$ cat config.mk
export PLATFORM = ihp-sg13g2
export DESIGN_NAME = if_id_queue
export DESIGN_NICKNAME = d
export VERILOG_FILES = /design/src/rtl/if_id_queue.sv
export SDC_FILE = /design/constraint.sdc
export NUM_CORES = 1
export LEC_CHECK = 0
export ABC_AREA = 1
export CAP_MARGIN = 15
export CORE_UTILIZATION = 56
export CTS_CLUSTER_DIAMETER = 50
export CTS_CLUSTER_SIZE = 6
export DETAILED_ROUTE_END_ITERATION = 16
export DONT_BUFFER_PORTS = 1
export GPL_TIMING_DRIVEN = 0
export PLACE_DENSITY = 0.78
export SKIP_CTS_REPAIR_TIMING = 1
export SKIP_LAST_GASP = 1
export SLEW_MARGIN = 30
export SYNTH_ARGS = -nofsm -noshare
export SYNTH_HDL_FRONTEND = slang
export SYNTH_SLANG_ARGS = --single-unit
$ cat constraint.sdc
create_clock -name clk -period 2.4 [get_ports clk]
set_input_delay 0.12 -clock clk [delete_from_list [all_inputs] [get_ports clk]]
set_output_delay 0.12 -clock clk [all_outputs]
set_load 0.02 [all_outputs]
$ cat src/rtl/if_id_queue.sv
// Fetch-to-decode instruction queue: circular FIFO of {pc, instr} pairs between IF and ID.
// Latency: push visible at the head one cycle later; head entry is shown ahead with no extra read cycle.
// Backpressure: fetch_stall is raised from the registered count when full; decode holds the head with id_ready=0.
module if_id_queue #(
    parameter  int DEPTH = 2,
    localparam int PW    = $clog2(DEPTH),
    localparam int CW    = $clog2(DEPTH) + 1
) (
    input  logic          clk,
    input  logic          rst_n,
    input  logic          fetch_valid,
    input  logic [31:0]   fetch_pc,
    input  logic [31:0]   fetch_instr,
    output logic          fetch_stall,
    input  logic          flush,
    output logic          id_valid,
    input  logic          id_ready,
    output logic [31:0]   id_pc,
    output logic [31:0]   id_instr,
    output logic [31:0]   id_pc_plus4,
    output logic [CW-1:0] count
);

    localparam logic [CW-1:0] FULL_CNT = CW'(DEPTH);

    // Storage is never cleared: only entries between rd and wr pointers are ever shown.
    logic [31:0]   pc_mem_q    [DEPTH];
    logic [31:0]   instr_mem_q [DEPTH];

    logic [PW-1:0] wr_ptr_q, wr_ptr_d;
    logic [PW-1:0] rd_ptr_q, rd_ptr_d;
    logic [CW-1:0] count_q,  count_d;

    logic          push;
    logic          pop;

    // Status comes only from the registered count, so id_ready never reaches fetch_stall.
    assign fetch_stall = (count_q == FULL_CNT);
    assign id_valid    = (count_q != '0);
    assign count       = count_q;

    // Flush suppresses both handshakes; full blocks push even when decode pops this cycle.
    assign push = fetch_valid && !fetch_stall && !flush;
    assign pop  = id_valid && id_ready && !flush;

    // Head entry is presented directly; an empty queue shows a NOP at PC 0.
    assign id_pc       = id_valid ? pc_mem_q[rd_ptr_q]    : 32'h0;
    assign id_instr    = id_valid ? instr_mem_q[rd_ptr_q] : 32'h0;
    assign id_pc_plus4 = id_pc + 32'd4;

    // Next pointer/occupancy: DEPTH is a power of two so pointer wrap is natural overflow.
    always_comb begin
        wr_ptr_d = wr_ptr_q;
        rd_ptr_d = rd_ptr_q;
        count_d  = count_q;
        if (flush) begin
            wr_ptr_d = '0;
            rd_ptr_d = '0;
            count_d  = '0;
        end else begin
            if (push) wr_ptr_d = wr_ptr_q + 1'b1;
            if (pop)  rd_ptr_d = rd_ptr_q + 1'b1;
            case ({push, pop})
                2'b10:   count_d = count_q + 1'b1;
                2'b01:   count_d = count_q - 1'b1;
                default: count_d = count_q;
            endcase
        end
    end

    // Control state: reset outranks flush, which is folded into the _d values.
    always_ff @(posedge clk) begin
        if (!rst_n) begin
            wr_ptr_q <= '0;
            rd_ptr_q <= '0;
            count_q  <= '0;
        end else begin
            wr_ptr_q <= wr_ptr_d;
            rd_ptr_q <= rd_ptr_d;
            count_q  <= count_d;
        end
    end

    // Entry write at the tail on an accepted push; entries are otherwise held.
    always_ff @(posedge clk) begin
        if (push) begin
            pc_mem_q[wr_ptr_q]    <= fetch_pc;
            instr_mem_q[wr_ptr_q] <= fetch_instr;
        end
    end

endmodule

; After elaboration in Yosys (flattened, before gate mapping)
; Memories as Yosys holds them, arrays and structs flattened. A register that Yosys moved wholly into a read port is not among the register bits.
; Cells that the tools add are included.
[op_classes]
n_mux = 9
n_reduce_logical = 9
n_addsub = 5
n_eq_ne = 3
bitwise = 1
[op_table]
columns = cell, count
row1 = $mux 32, 2
row2 = $add 32x3->32 const B, 1
row3 = $mux 1, 6
row4 = $eq 2x2->1 const B, 2
row5 = $logic_and 1x1->1, 4
row6 = $pmux 2 s2, 1
row7 = $reduce_bool 2->1, 2
row8 = $add 1x1->1 const B, 2
row9 = $add 2x1->2 const B, 1
row10 = $eq 2x1->1 const B, 1
row11 = $logic_not 1->1, 2
row12 = $reduce_or 2->1, 1
row13 = $sub 2x1->2 const B, 1
row14 = $not 1->1, 1
[word_totals]
regBits = 4
mem_count = 2
ram_bits = 128
output_inout_bits = 100
input_bits = 69
[memory_table]
columns = memory, depth, word_bits, rd, rd_ports_with_merged_regs, wr, line
row1 = instr_mem_q, 2, 32, 1, 1, 1, 28  ; logic [31:0] instr_mem_q [DEPTH];
row2 = pc_mem_q, 2, 32, 1, 1, 1, 27  ; logic [31:0] pc_mem_q [DEPTH];

; Longest topological paths before layout
; Gate-level depths: netlist of run 1.
[depth]
ltp_word = 6
mapped_depth = 17
depth_no_buf = 16

; Worst setup path before layout of run 1
; Ideal clock, no wire load.
[synth_timing]
kind = register to output
from = register count_q[0], in the netlist count[0]
to = output port id_pc_plus4[30]
arrival_ns = 2.610
path_buffers = 1
required_time_ns = 2.280
slack_ns = -0.330
path_stages_with_launch = 17
path_cell_list = dfrbpq_1 inv_2 nand2_2 buf_8 o21ai_1 a21oi_1 nand4_1 nor3_2 nand4_1 nor3_2 nand4_1 nor3_2 nand4_1 nor3_2 inv_2 nor2b_2 xor2_1
[synth_via]
elab_chain_cells = 3
[synth_lines]
columns = item, line
row1 = start: declaration, 32  ; logic [CW-1:0] count_q, count_d;
row2 = start signal: assignment, 80  ; count_q <= count_d;
row3 = $reduce_bool 2->1, 39  ; assign id_valid = (count_q != '0);
row4 = $mux 32, 47  ; assign id_pc = id_valid ? pc_mem_q[rd_ptr_q] : 32'h0;
row5 = via id_pc[6], 18  ; output logic [31:0] id_pc,
row6 = $add 32x3->32, 49  ; assign id_pc_plus4 = id_pc + 32'd4;
row7 = end: declaration, 20  ; output logic [31:0] id_pc_plus4,
; The timed path passes the listed nets, and every way through them passes these cells.

; Final worst setup path of run 1
[layout_timing]
from = register count_q[1], in the netlist count[1]
to = output port id_pc_plus4[31]
[layout_via]
elab_chain_cells = 3
[layout_lines]
columns = item, line
row1 = $reduce_bool 2->1, 39
row2 = $mux 32, 47
row3 = $add 32x3->32, 49
; No other way between the ends.

==> results.toml, run 1 <==
[run_status]
status = "finished, violations left"
failed_checks = "fanout limit, setup timing"

[power_and_ir_drop]
vdd_ir_drop_max_v = 0.00717
pwr-share-clk_pct = 40.1
sw_frac_of_total_pct = 18.6
p_sw_mw = 1.31
finalPower_mw = 7.03
p_int_mw = 5.72
power.leakage_nw = 409
combPwrFrac_pct = 8.1
seq_power_share_pct = 51.8
powerDensity_mw_per_mm2 = 422

[grt]
grt_pass1_vias = 5913
track_usage_pct = 10.7
grt_start_max_net_pins = 17
grt_first_pass_wirelength_um = 40700
antenna_found_initial = 0
overflow = 0

[yosys]
synthCells = 810
synth_area_leader_cell = "dfrbpq_1"
syn_avg_cell_area_um2 = 14.9
synth_compound_area_share_pct = 18.1
yosysWarnings = 1
synth.area.mux_share_pct = 0
synth-xor-area-share_pct = 2.41
synth.yosys.seq_area_share_pct = 54.1
synth_top_area_share_pct = 54.1
synth-seq-cells = 133
synth_cell_type_count = 24
synth_area_leaders = "dfrbpq_1 54%, a21oi_1 9.0%, o21ai_1 9.0%"
synth_comb_area_leader = "compound AO/OA/AOI/OAI gates"
synthSimpleGateAreaFrac_pct = 14.8
synth_area_mm2 = 0.0120

[clock_tree]
htreeDepth = 5
clockBufferDepth = 3
cts.sinks = 133
worstSkewPairLatency_ns = 0.36
cts_tree = "built"
root_buffer = "buf_8"
cts.clk_slew.worst_paths_ns = 0.03
numCtsBuffers = 49

[finish]
nNetsFinal = 1206
layout.cells.non_filler = 1141
finish.utilization_pct = 79.4
diodes = 0
areaGrowthSynthToFinish_pct = 38.4
fin_area_mm2 = 0.0167
final_common_cell = "inv_1"
drive_above_1_share_pct = 11.4
layout_common_cells = "140 x inv_1, 133 x tiehi, 130 x dfrbpq_1"

[floorplan]
ioPinCount = 169
die_y_um = 182
die_w_um = 182
core_mm2 = 0.0210
fp-row-count = 38
dieArea_mm2 = 0.0330
taps = 0
start_util_pct = 57.4

[drt]
wl_metal2_um = 15700
highest_layer = "Metal4"
drt_wl_total_um = 28500
routed_via_density = 5.44
route.detailed.drc = 0
final_antenna_net_count = 0
metal4_length_um = 754
post_drt_wl_per_cell_um = 25.0
vias = 6203
wl_metal3_um = 12000
first_pass_iters = 4
drt_iter0_markers = 311

[critical_path]
cp-end-kind = "primary output"
critical_path_arrival_ns = 3.06
reg2reg_from = "count[1]$_SDFFE_PP0P_"
required_ns = 2.28
crit_path_max_fanout = 8
rr_worst_depth = 12
reg2reg_slack_ns = 0.52
worstReg2RegEnd = "instr_mem_q[1][29]$_DFFE_PP_"
crit_type = "reg2out"
cp-start-kind = "flop"

[min_path]
hold_path.class = "in2reg"
worstHoldStart = "flush"
hold_path_end = "count[1]$_SDFFE_PP0P_"
holdPathStages = 5

[sta]
fin_skew_ns = 0.00793
period_share_pct = 132
hold_slack_ns = 0.00567
worst_pin_slew_ns = 0.497
rsz0062_at_grt = "yes"
drv_fanout = 1
fmax_mhz = 315
finalHoldViolCount = 0
fin_crit_ns = 3.18
drv_slew = 0
slew_headroom_pct = 80.2
worst_slack_ns = -0.777
setup_violations = 15

[placed_design]
postPlaceCellArea_mm2 = 0.0134
dpl.hpwl_um = 20500
gp_congestion = 0.531
dp.cells = 990
numPortBuffers = 0

[job]
maxCapViolations = 0
cell families (layout without fill, tap and decap cells):
| group | Yosys count | after routing |
|---|---|---|
| AO/OA/AOI/OAI | 240 | 240 |
| XOR/XNOR | 20 | 20 |
| buffers and inverters | 191 | 390 |
| flip-flops | 133 | 133 |
| other | 1 | 133 |
| AND/OR/NAND/NOR | 225 | 225 |
worst max-delay path by stage:
stage	startpoint	endpoint	slack, ns	cells past startpoint
floorplan	count[0]$_SDFFE_PP0P_	id_pc_plus4[30]	-0.24	16
detailed placement	count[1]$_SDFFE_PP0P_	id_pc_plus4[30]	-1.08	17
global placement	count[1]$_SDFFE_PP0P_	id_pc_plus4[30]	-0.75	16
finish	count[1]$_SDFFE_PP0P_	id_pc_plus4[31]	-0.78	21
CTS	count[1]$_SDFFE_PP0P_	id_pc_plus4[30]	-1.47	17
global route	count[1]$_SDFFE_PP0P_	id_pc_plus4[31]	-1.02	21
flip-flops by register name, summed over array words and instances, names as in the netlist, named ones only:
| register | flops |
|---|---|
| count | 2 |
| wr_ptr_q | 1 |
| rd_ptr_q | 1 |
| instr_mem_q | 64 |
| pc_mem_q | 64 |
through the flow:
step	setup WS [ns]	TNS, ns
after detailed placement	-1.08	-24.25
after global placement	-0.748	-4.61
after CTS	-1.47	-46.78
final	-0.777	-6.44
after floorplan	-0.236	-0.844
after global routing	-1.02	-10.07
layout make-up:
type                            instances  area [um2]
Clock buffer                           50        1510
Buffer                                 51         490
Multi-Input combinational cell        485        4450
Timing Repair Buffer                  144        1880
Inverter                              140         809
Tie cell                              133         965
Sequential cell                       133        6520
Fill cell                             833        4310
Clock inverter                          5        27.2
layer usage:
layer,GRT usage (%),vias to the layer above
Metal4,0.150,0
Metal5,0,-
Metal3,16.8,158
Metal2,27.1,2840
Metal1,-,3205
synth_stat cells:
master	count
nand3_1	8
nor2_1	95
and2_1	4
nand2b_2	1
a21oi_1	120
nor2b_2	1
nor3_2	5
buf_1	48
inv_2	2
o21ai_1	120
nor3_1	15
dfrbpq_1	133
buf_8	1
nand4_1	5
xnor2_1	13
buf_16	2
nand2_1	78
nor2b_1	7
xor2_1	7
inv_1	137
nand2_2	3
nand2b_1	3
tiehi	1
inv_16	1
worst max-delay path, cell delays in order, from the launching register on:
cell and delay (ns):
dfrbpq_2 0.24, inv_4 0.04, nand2_2 0.05, buf_8 0.08
buf_16 0.07, nand3_1 0.13, nor3_2 0.18, nand4_1 0.13
buf_2 0.12, nor3_2 0.11, nand4_1 0.10, buf_2 0.12
nor3_2 0.13, nand4_1 0.14, buf_2 0.12, nor3_2 0.15
nand4_1 0.20, nor3_2 0.21, buf_2 0.13, nand3_1 0.07
nand2_1 0.06, nand2_2 0.09
power groups by stage:
stage | Clock (mW) | Sequential, mW | Combinational [mW]
floorplan | 0 | 3.62 | 0.353
global placement | 0 | 3.64 | 0.423
detailed placement | 0 | 3.66 | 0.455
CTS | 2.82 | 3.64 | 0.460
global route | 2.95 | 3.67 | 0.642
finish | 2.82 | 3.64 | 0.567
Power figures use the tool's default switching activity.
==> run 2: changes to the inputs <==
- MAX_ROUTING_LAYER: default -> Metal4
==> results.toml, run 2 (synthesis results as in run 1) <==
[run_status]
status = "finished, violations left"
failed_checks = "fanout limit, setup timing"

[power_and_ir_drop]
powerDensity_mw_per_mm2 = 422
vdd_ir_drop_max_v = 0.00717
pwr-share-clk_pct = 40.1
seq_power_share_pct = 51.8
p_int_mw = 5.72
power.leakage_nw = 409
combPwrFrac_pct = 8.1
finalPower_mw = 7.03
p_sw_mw = 1.31
sw_frac_of_total_pct = 18.6

[finish]
multi_input_area_mm2 = 0.00445
nFillCells = 837
layout.cells.non_filler = 1140
finish.utilization_pct = 79.4
diodes = 0
areaGrowthSynthToFinish_pct = 38.2
final_common_cell = "inv_1"
drive_above_1_share_pct = 11.1
nNetsFinal = 1205
ff_latch_area_mm2 = 0.00652
layout_common_cells = "141 x inv_1, 133 x tiehi, 130 x dfrbpq_1"
fin_area_mm2 = 0.0166

[critical_path]
worstSetupStartpoint = "count[1]$_SDFFE_PP0P_"
setup.worst_path.end = "id_pc_plus4[31]"
crit_path_max_fanout = 8
reg2reg_from = "count[1]$_SDFFE_PP0P_"
worstReg2RegEnd = "instr_mem_q[1][29]$_DFFE_PP_"
cp_cell_sequence = "inv_4 > nand2_2 > buf_8 > buf_16 > nand3_1 > nor3_2 > nand4_1 > buf_2 > nor3_2 > nand4_1 > buf_2 > nor3_2 > nand4_1 > buf_2 > nor3_2 > nand4_1 > nor3_2 > buf_2 > nand3_1 > nand2_1 > nand2_2"
cp_slowest_stage_delay_ns = 0.25
required_ns = 2.28
cp-start-kind = "flop"
crit_top_cell = "nor3_2"
reg2reg_slack_ns = 0.51
slowest_stage = "dfrbpq_2"
crit_type = "reg2out"
critical_path_arrival_ns = 3.08
rr_worst_depth = 12
cp-end-kind = "primary output"

[clock_tree]
cts_tree = "built"
cts.sinks = 133
worstSkewPairLatency_ns = 0.37
cts.clk_slew.worst_paths_ns = 0.03
clockBufferDepth = 3
htreeDepth = 5
root_buffer = "buf_8"
numCtsBuffers = 49

[drt]
drt_iter0_markers = 290
first_pass_iters = 5
post_drt_wl_per_cell_um = 24.9
final_antenna_net_count = 0
route.detailed.drc = 0
routed_via_density = 5.43
drt_wl_total_um = 28400
vias = 6187

[sta]
fin_crit_ns = 3.20
period_share_pct = 133
hold_slack_ns = 0.00389
setup_violations = 15
drv_slew = 0
drv_fanout = 1
fin_skew_ns = 0.00904
setup_tns_ns = -6.60
worst_slack_ns = -0.801
slew_headroom_pct = 80.7
finalHoldViolCount = 0
rsz0062_at_grt = "yes"
worst_pin_slew_ns = 0.484
fmax_mhz = 312

[floorplan]
taps = 0
dieArea_mm2 = 0.0330
fp-row-count = 38
die_w_um = 182
core_mm2 = 0.0210
die_y_um = 182
ioPinCount = 169
start_util_pct = 57.4

[placed_design]
place_ws_ns = -1.08
dp.cells = 990
postPlaceCellArea_mm2 = 0.0134
dpl.hpwl_um = 20500
numPortBuffers = 0
gp_congestion = 0.661

[grt]
overflow = 0
grt_start_max_net_pins = 17
track_usage_pct = 14.9
grt_first_pass_wirelength_um = 40800
antenna_found_initial = 0
grt_pass1_vias = 5981

[min_path]
hold_path.class = "in2reg"

[job]
maxCapViolations = 0
-- run 2: changes by cell type in the layout (fill, tap and decap cells not counted) --
cell / change
inv_1: +1
nor2_2: -1
buf_2: -1
nor2_1: +1
inv_4: -1
-- run 2: worst min path at each step --
stage           from                    end  slack, ns  cells after the start
5_1_grt        flush  count[1]$_SDFFE_PP0P_      0.004                      5
4_1_cts        rst_n  count[0]$_SDFFE_PP0P_      -0.14                      2
6_report       flush  count[1]$_SDFFE_PP0P_      0.004                      5
3_3_place_gp   rst_n  count[0]$_SDFFE_PP0P_       0.23                      2
3_5_place_dp   rst_n  count[0]$_SDFFE_PP0P_       0.24                      2
2_1_floorplan  rst_n  count[0]$_SDFFE_PP0P_       0.22                      2
-- run 2: worst max-delay path, delay by kind of cell (launching register included) --
| kind | cells | cell delay, ns |
|---|---|---|
| and+or+nand+nor | 14 | 1.79 |
| buffers and inverters | 7 | 0.69 |
| DFF | 1 | 0.25 |
-- run 2: final cells by class --
cell class	instances	share of cell area [%]
buffer	51	2.95
inverter	140	4.83
clock inverter	5	0.164
sequential	133	39.2
tie	133	5.80
timing repair buffer	143	11.2
multi-input combinational	485	26.7
clock buffer	50	9.09
-- run 2: power groups by stage --
stage	logic, mW	registers (mW)	clock network (mW)
after floorplan	0.353	3.62	0
final	0.567	3.64	2.82
after CTS	0.460	3.64	2.82
after global placement	0.423	3.64	0
after global routing	0.642	3.67	2.95
after detailed placement	0.455	3.66	0
-- run 2: layer usage --
layer | GRT usage [%] | wire length [um] | vias to the layer above
Metal5 | - | 0 | -
Metal3 | 16.8 | 12000 | 157
Metal1 | - | - | 3199
Metal4 | 0.490 | 976 | 0
Metal2 | 26.8 | 15400 | 2831
==> run 3: changes to the inputs <==
- CORE_UTILIZATION: 56 -> 62
- PLACE_DENSITY: 0.78 -> 0.82
- SKIP_LAST_GASP: 1 -> default
- clock period: 2.4 -> 3.6 ns (I/O delays scaled with it)
==> results.toml, run 3 (synthesis results as in run 1) <==
[run_status]
status = "finished, violations left"
failed_checks = "fanout limit"

[floorplan]
fp-row-count = 36
taps = 0
die_w_um = 174
dieArea_mm2 = 0.0304
start_util_pct = 63.8
die_y_um = 174
ioPinCount = 169
core_mm2 = 0.0189

[power_and_ir_drop]
combPwrFrac_pct = 8.0
pwr-share-clk_pct = 39.9
seq_power_share_pct = 52.1
vdd_ir_drop_max_v = 0.0109
power.leakage_nw = 313
sw_frac_of_total_pct = 18.6
p_int_mw = 3.80
finalPower_mw = 4.67
powerDensity_mw_per_mm2 = 289
p_sw_mw = 0.869

[critical_path]
crit_path_max_fanout = 8
cp_cell_sequence = "inv_1 > nand2_2 > buf_8 > buf_2 > nand3_1 > nor3_2 > nand4_1 > buf_2 > nor3_2 > nand4_1 > buf_2 > nor3_2 > nand4_1 > buf_2 > nor3_2 > nand4_1 > nor3_2 > inv_2 > nor2b_2 > xor2_1"
crit_top_cell = "nor3_2"
rr_worst_depth = 12
cp_slowest_stage_delay_ns = 0.26
cp-start-kind = "flop"
critical_path_arrival_ns = 3.40
worstSetupStartpoint = "count[1]$_SDFFE_PP0P_"
setup.worst_path.end = "id_pc_plus4[30]"
required_ns = 3.42
cp-end-kind = "primary output"
worstReg2RegEnd = "instr_mem_q[0][4]$_DFFE_PP_"
reg2reg_from = "count[1]$_SDFFE_PP0P_"
crit_type = "reg2out"
reg2reg_slack_ns = 1.75
slowest_stage = "dfrbpq_1"

[clock_tree]
htreeDepth = 5
cts.clk_slew.worst_paths_ns = 0.02
clockBufferDepth = 3
numCtsBuffers = 49
cts_tree = "built"
worstSkewPairLatency_ns = 0.36
root_buffer = "buf_8"
cts.sinks = 133

[drt]
metal4_length_um = 2040
wl_metal2_um = 15500
wl_metal3_um = 11900
routed_via_density = 5.73
route.detailed.drc = 0
drt_iter0_markers = 447
vias = 6465
post_drt_wl_per_cell_um = 26.1
first_pass_iters = 4
drt_wl_total_um = 29400
final_antenna_net_count = 0

[sta]
drv_fanout = 1
fmax_mhz = 279
setup_violations = 0
finalHoldViolCount = 0
fin_skew_ns = 0.00749
slew_headroom_pct = 79.9
worst_pin_slew_ns = 0.504
period_share_pct = 99.4
fin_crit_ns = 3.58
drv_slew = 0
worst_slack_ns = 0.0208
rsz0062_at_grt = "yes"

[grt]
grt_pass1_vias = 5953
track_usage_pct = 16.3
grt_start_max_net_pins = 17
grt_first_pass_wirelength_um = 40800
antenna_found_initial = 0
overflow = 0

[finish]
finish.utilization_pct = 85.7
diodes = 0
layout.cells.non_filler = 1128
layout_common_cells = "142 x inv_1, 133 x tiehi, 132 x dfrbpq_1"
nFillCells = 624
nNetsFinal = 1194
drive_above_1_share_pct = 7.27
final_common_cell = "inv_1"
areaGrowthSynthToFinish_pct = 34.4
fin_area_mm2 = 0.0162

[placed_design]
place_ws_ns = -0.182
gp_congestion = 0.678
numPortBuffers = 0
postPlaceCellArea_mm2 = 0.0133
dp.cells = 990
dpl.hpwl_um = 20400

[job]
maxCapViolations = 0

[min_path]
hold_path.class = "in2reg"
-- run 3: worst min path at each step --
stage | startpoint | end | slack (ns) | cells after the start
2_1_floorplan | pc_mem_q[0][4]$_DFFE_PP_ | pc_mem_q[0][4]$_DFFE_PP_ | 0.27 | 2
3_3_place_gp | pc_mem_q[0][5]$_DFFE_PP_ | pc_mem_q[0][5]$_DFFE_PP_ | 0.28 | 2
3_5_place_dp | pc_mem_q[0][5]$_DFFE_PP_ | pc_mem_q[0][5]$_DFFE_PP_ | 0.28 | 2
4_1_cts | rst_n | count[0]$_SDFFE_PP0P_ | -0.09 | 2
5_1_grt | flush | count[1]$_SDFFE_PP0P_ | 0.07 | 5
6_report | flush | wr_ptr_q$_SDFFE_PP0P_ | 0.07 | 5
-- run 3: through the flow --
step / setup TNS [ns] / hold slack, ns
floorplan: 0 / 0.266
global placement: 0 / 0.276
detailed placement: -0.418 / 0.279
CTS: -2.52 / -0.0908
global route: -0.855 / 0.0681
finish: 0 / 0.0658
-- run 3: layout make-up --
class,instances,area [um2],area share (%)
inverter,140,795,4.91
multi-input combinational,485,4310,26.7
clock inverter,5,27.2,0.168
clock buffer,49,1500,9.30
buffer,51,463,2.86
tie,133,965,5.97
timing repair buffer,132,1590,9.84
sequential,133,6520,40.3
-- run 3: power by group through the flow --
stage	Combinational (mW)	Sequential (mW)	Clock, mW
4_1_cts	0.311	2.43	1.86
5_1_grt	0.420	2.45	1.94
2_1_floorplan	0.235	2.41	0
6_report	0.372	2.43	1.87
3_3_place_gp	0.280	2.43	0
3_5_place_dp	0.304	2.44	0
-- run 3: worst max-delay path: cells and delay by family (launching register included) --
kind | cells | cell delay (ns)
buf+inv | 7 | 0.77
flops | 1 | 0.26
simple gates | 12 | 1.78
xor+xnor | 1 | 0.23
-- run 3: per-layer routing --
metal | vias to the layer above | global-route usage, % | part of all wire, %
Metal1 | 3176 | - | -
Metal2 | 2961 | 30.6 | 53
Metal3 | 328 | 17.6 | 40
Metal4 | 0 | 0.343 | 6.9
Metal5 | - | - | 0
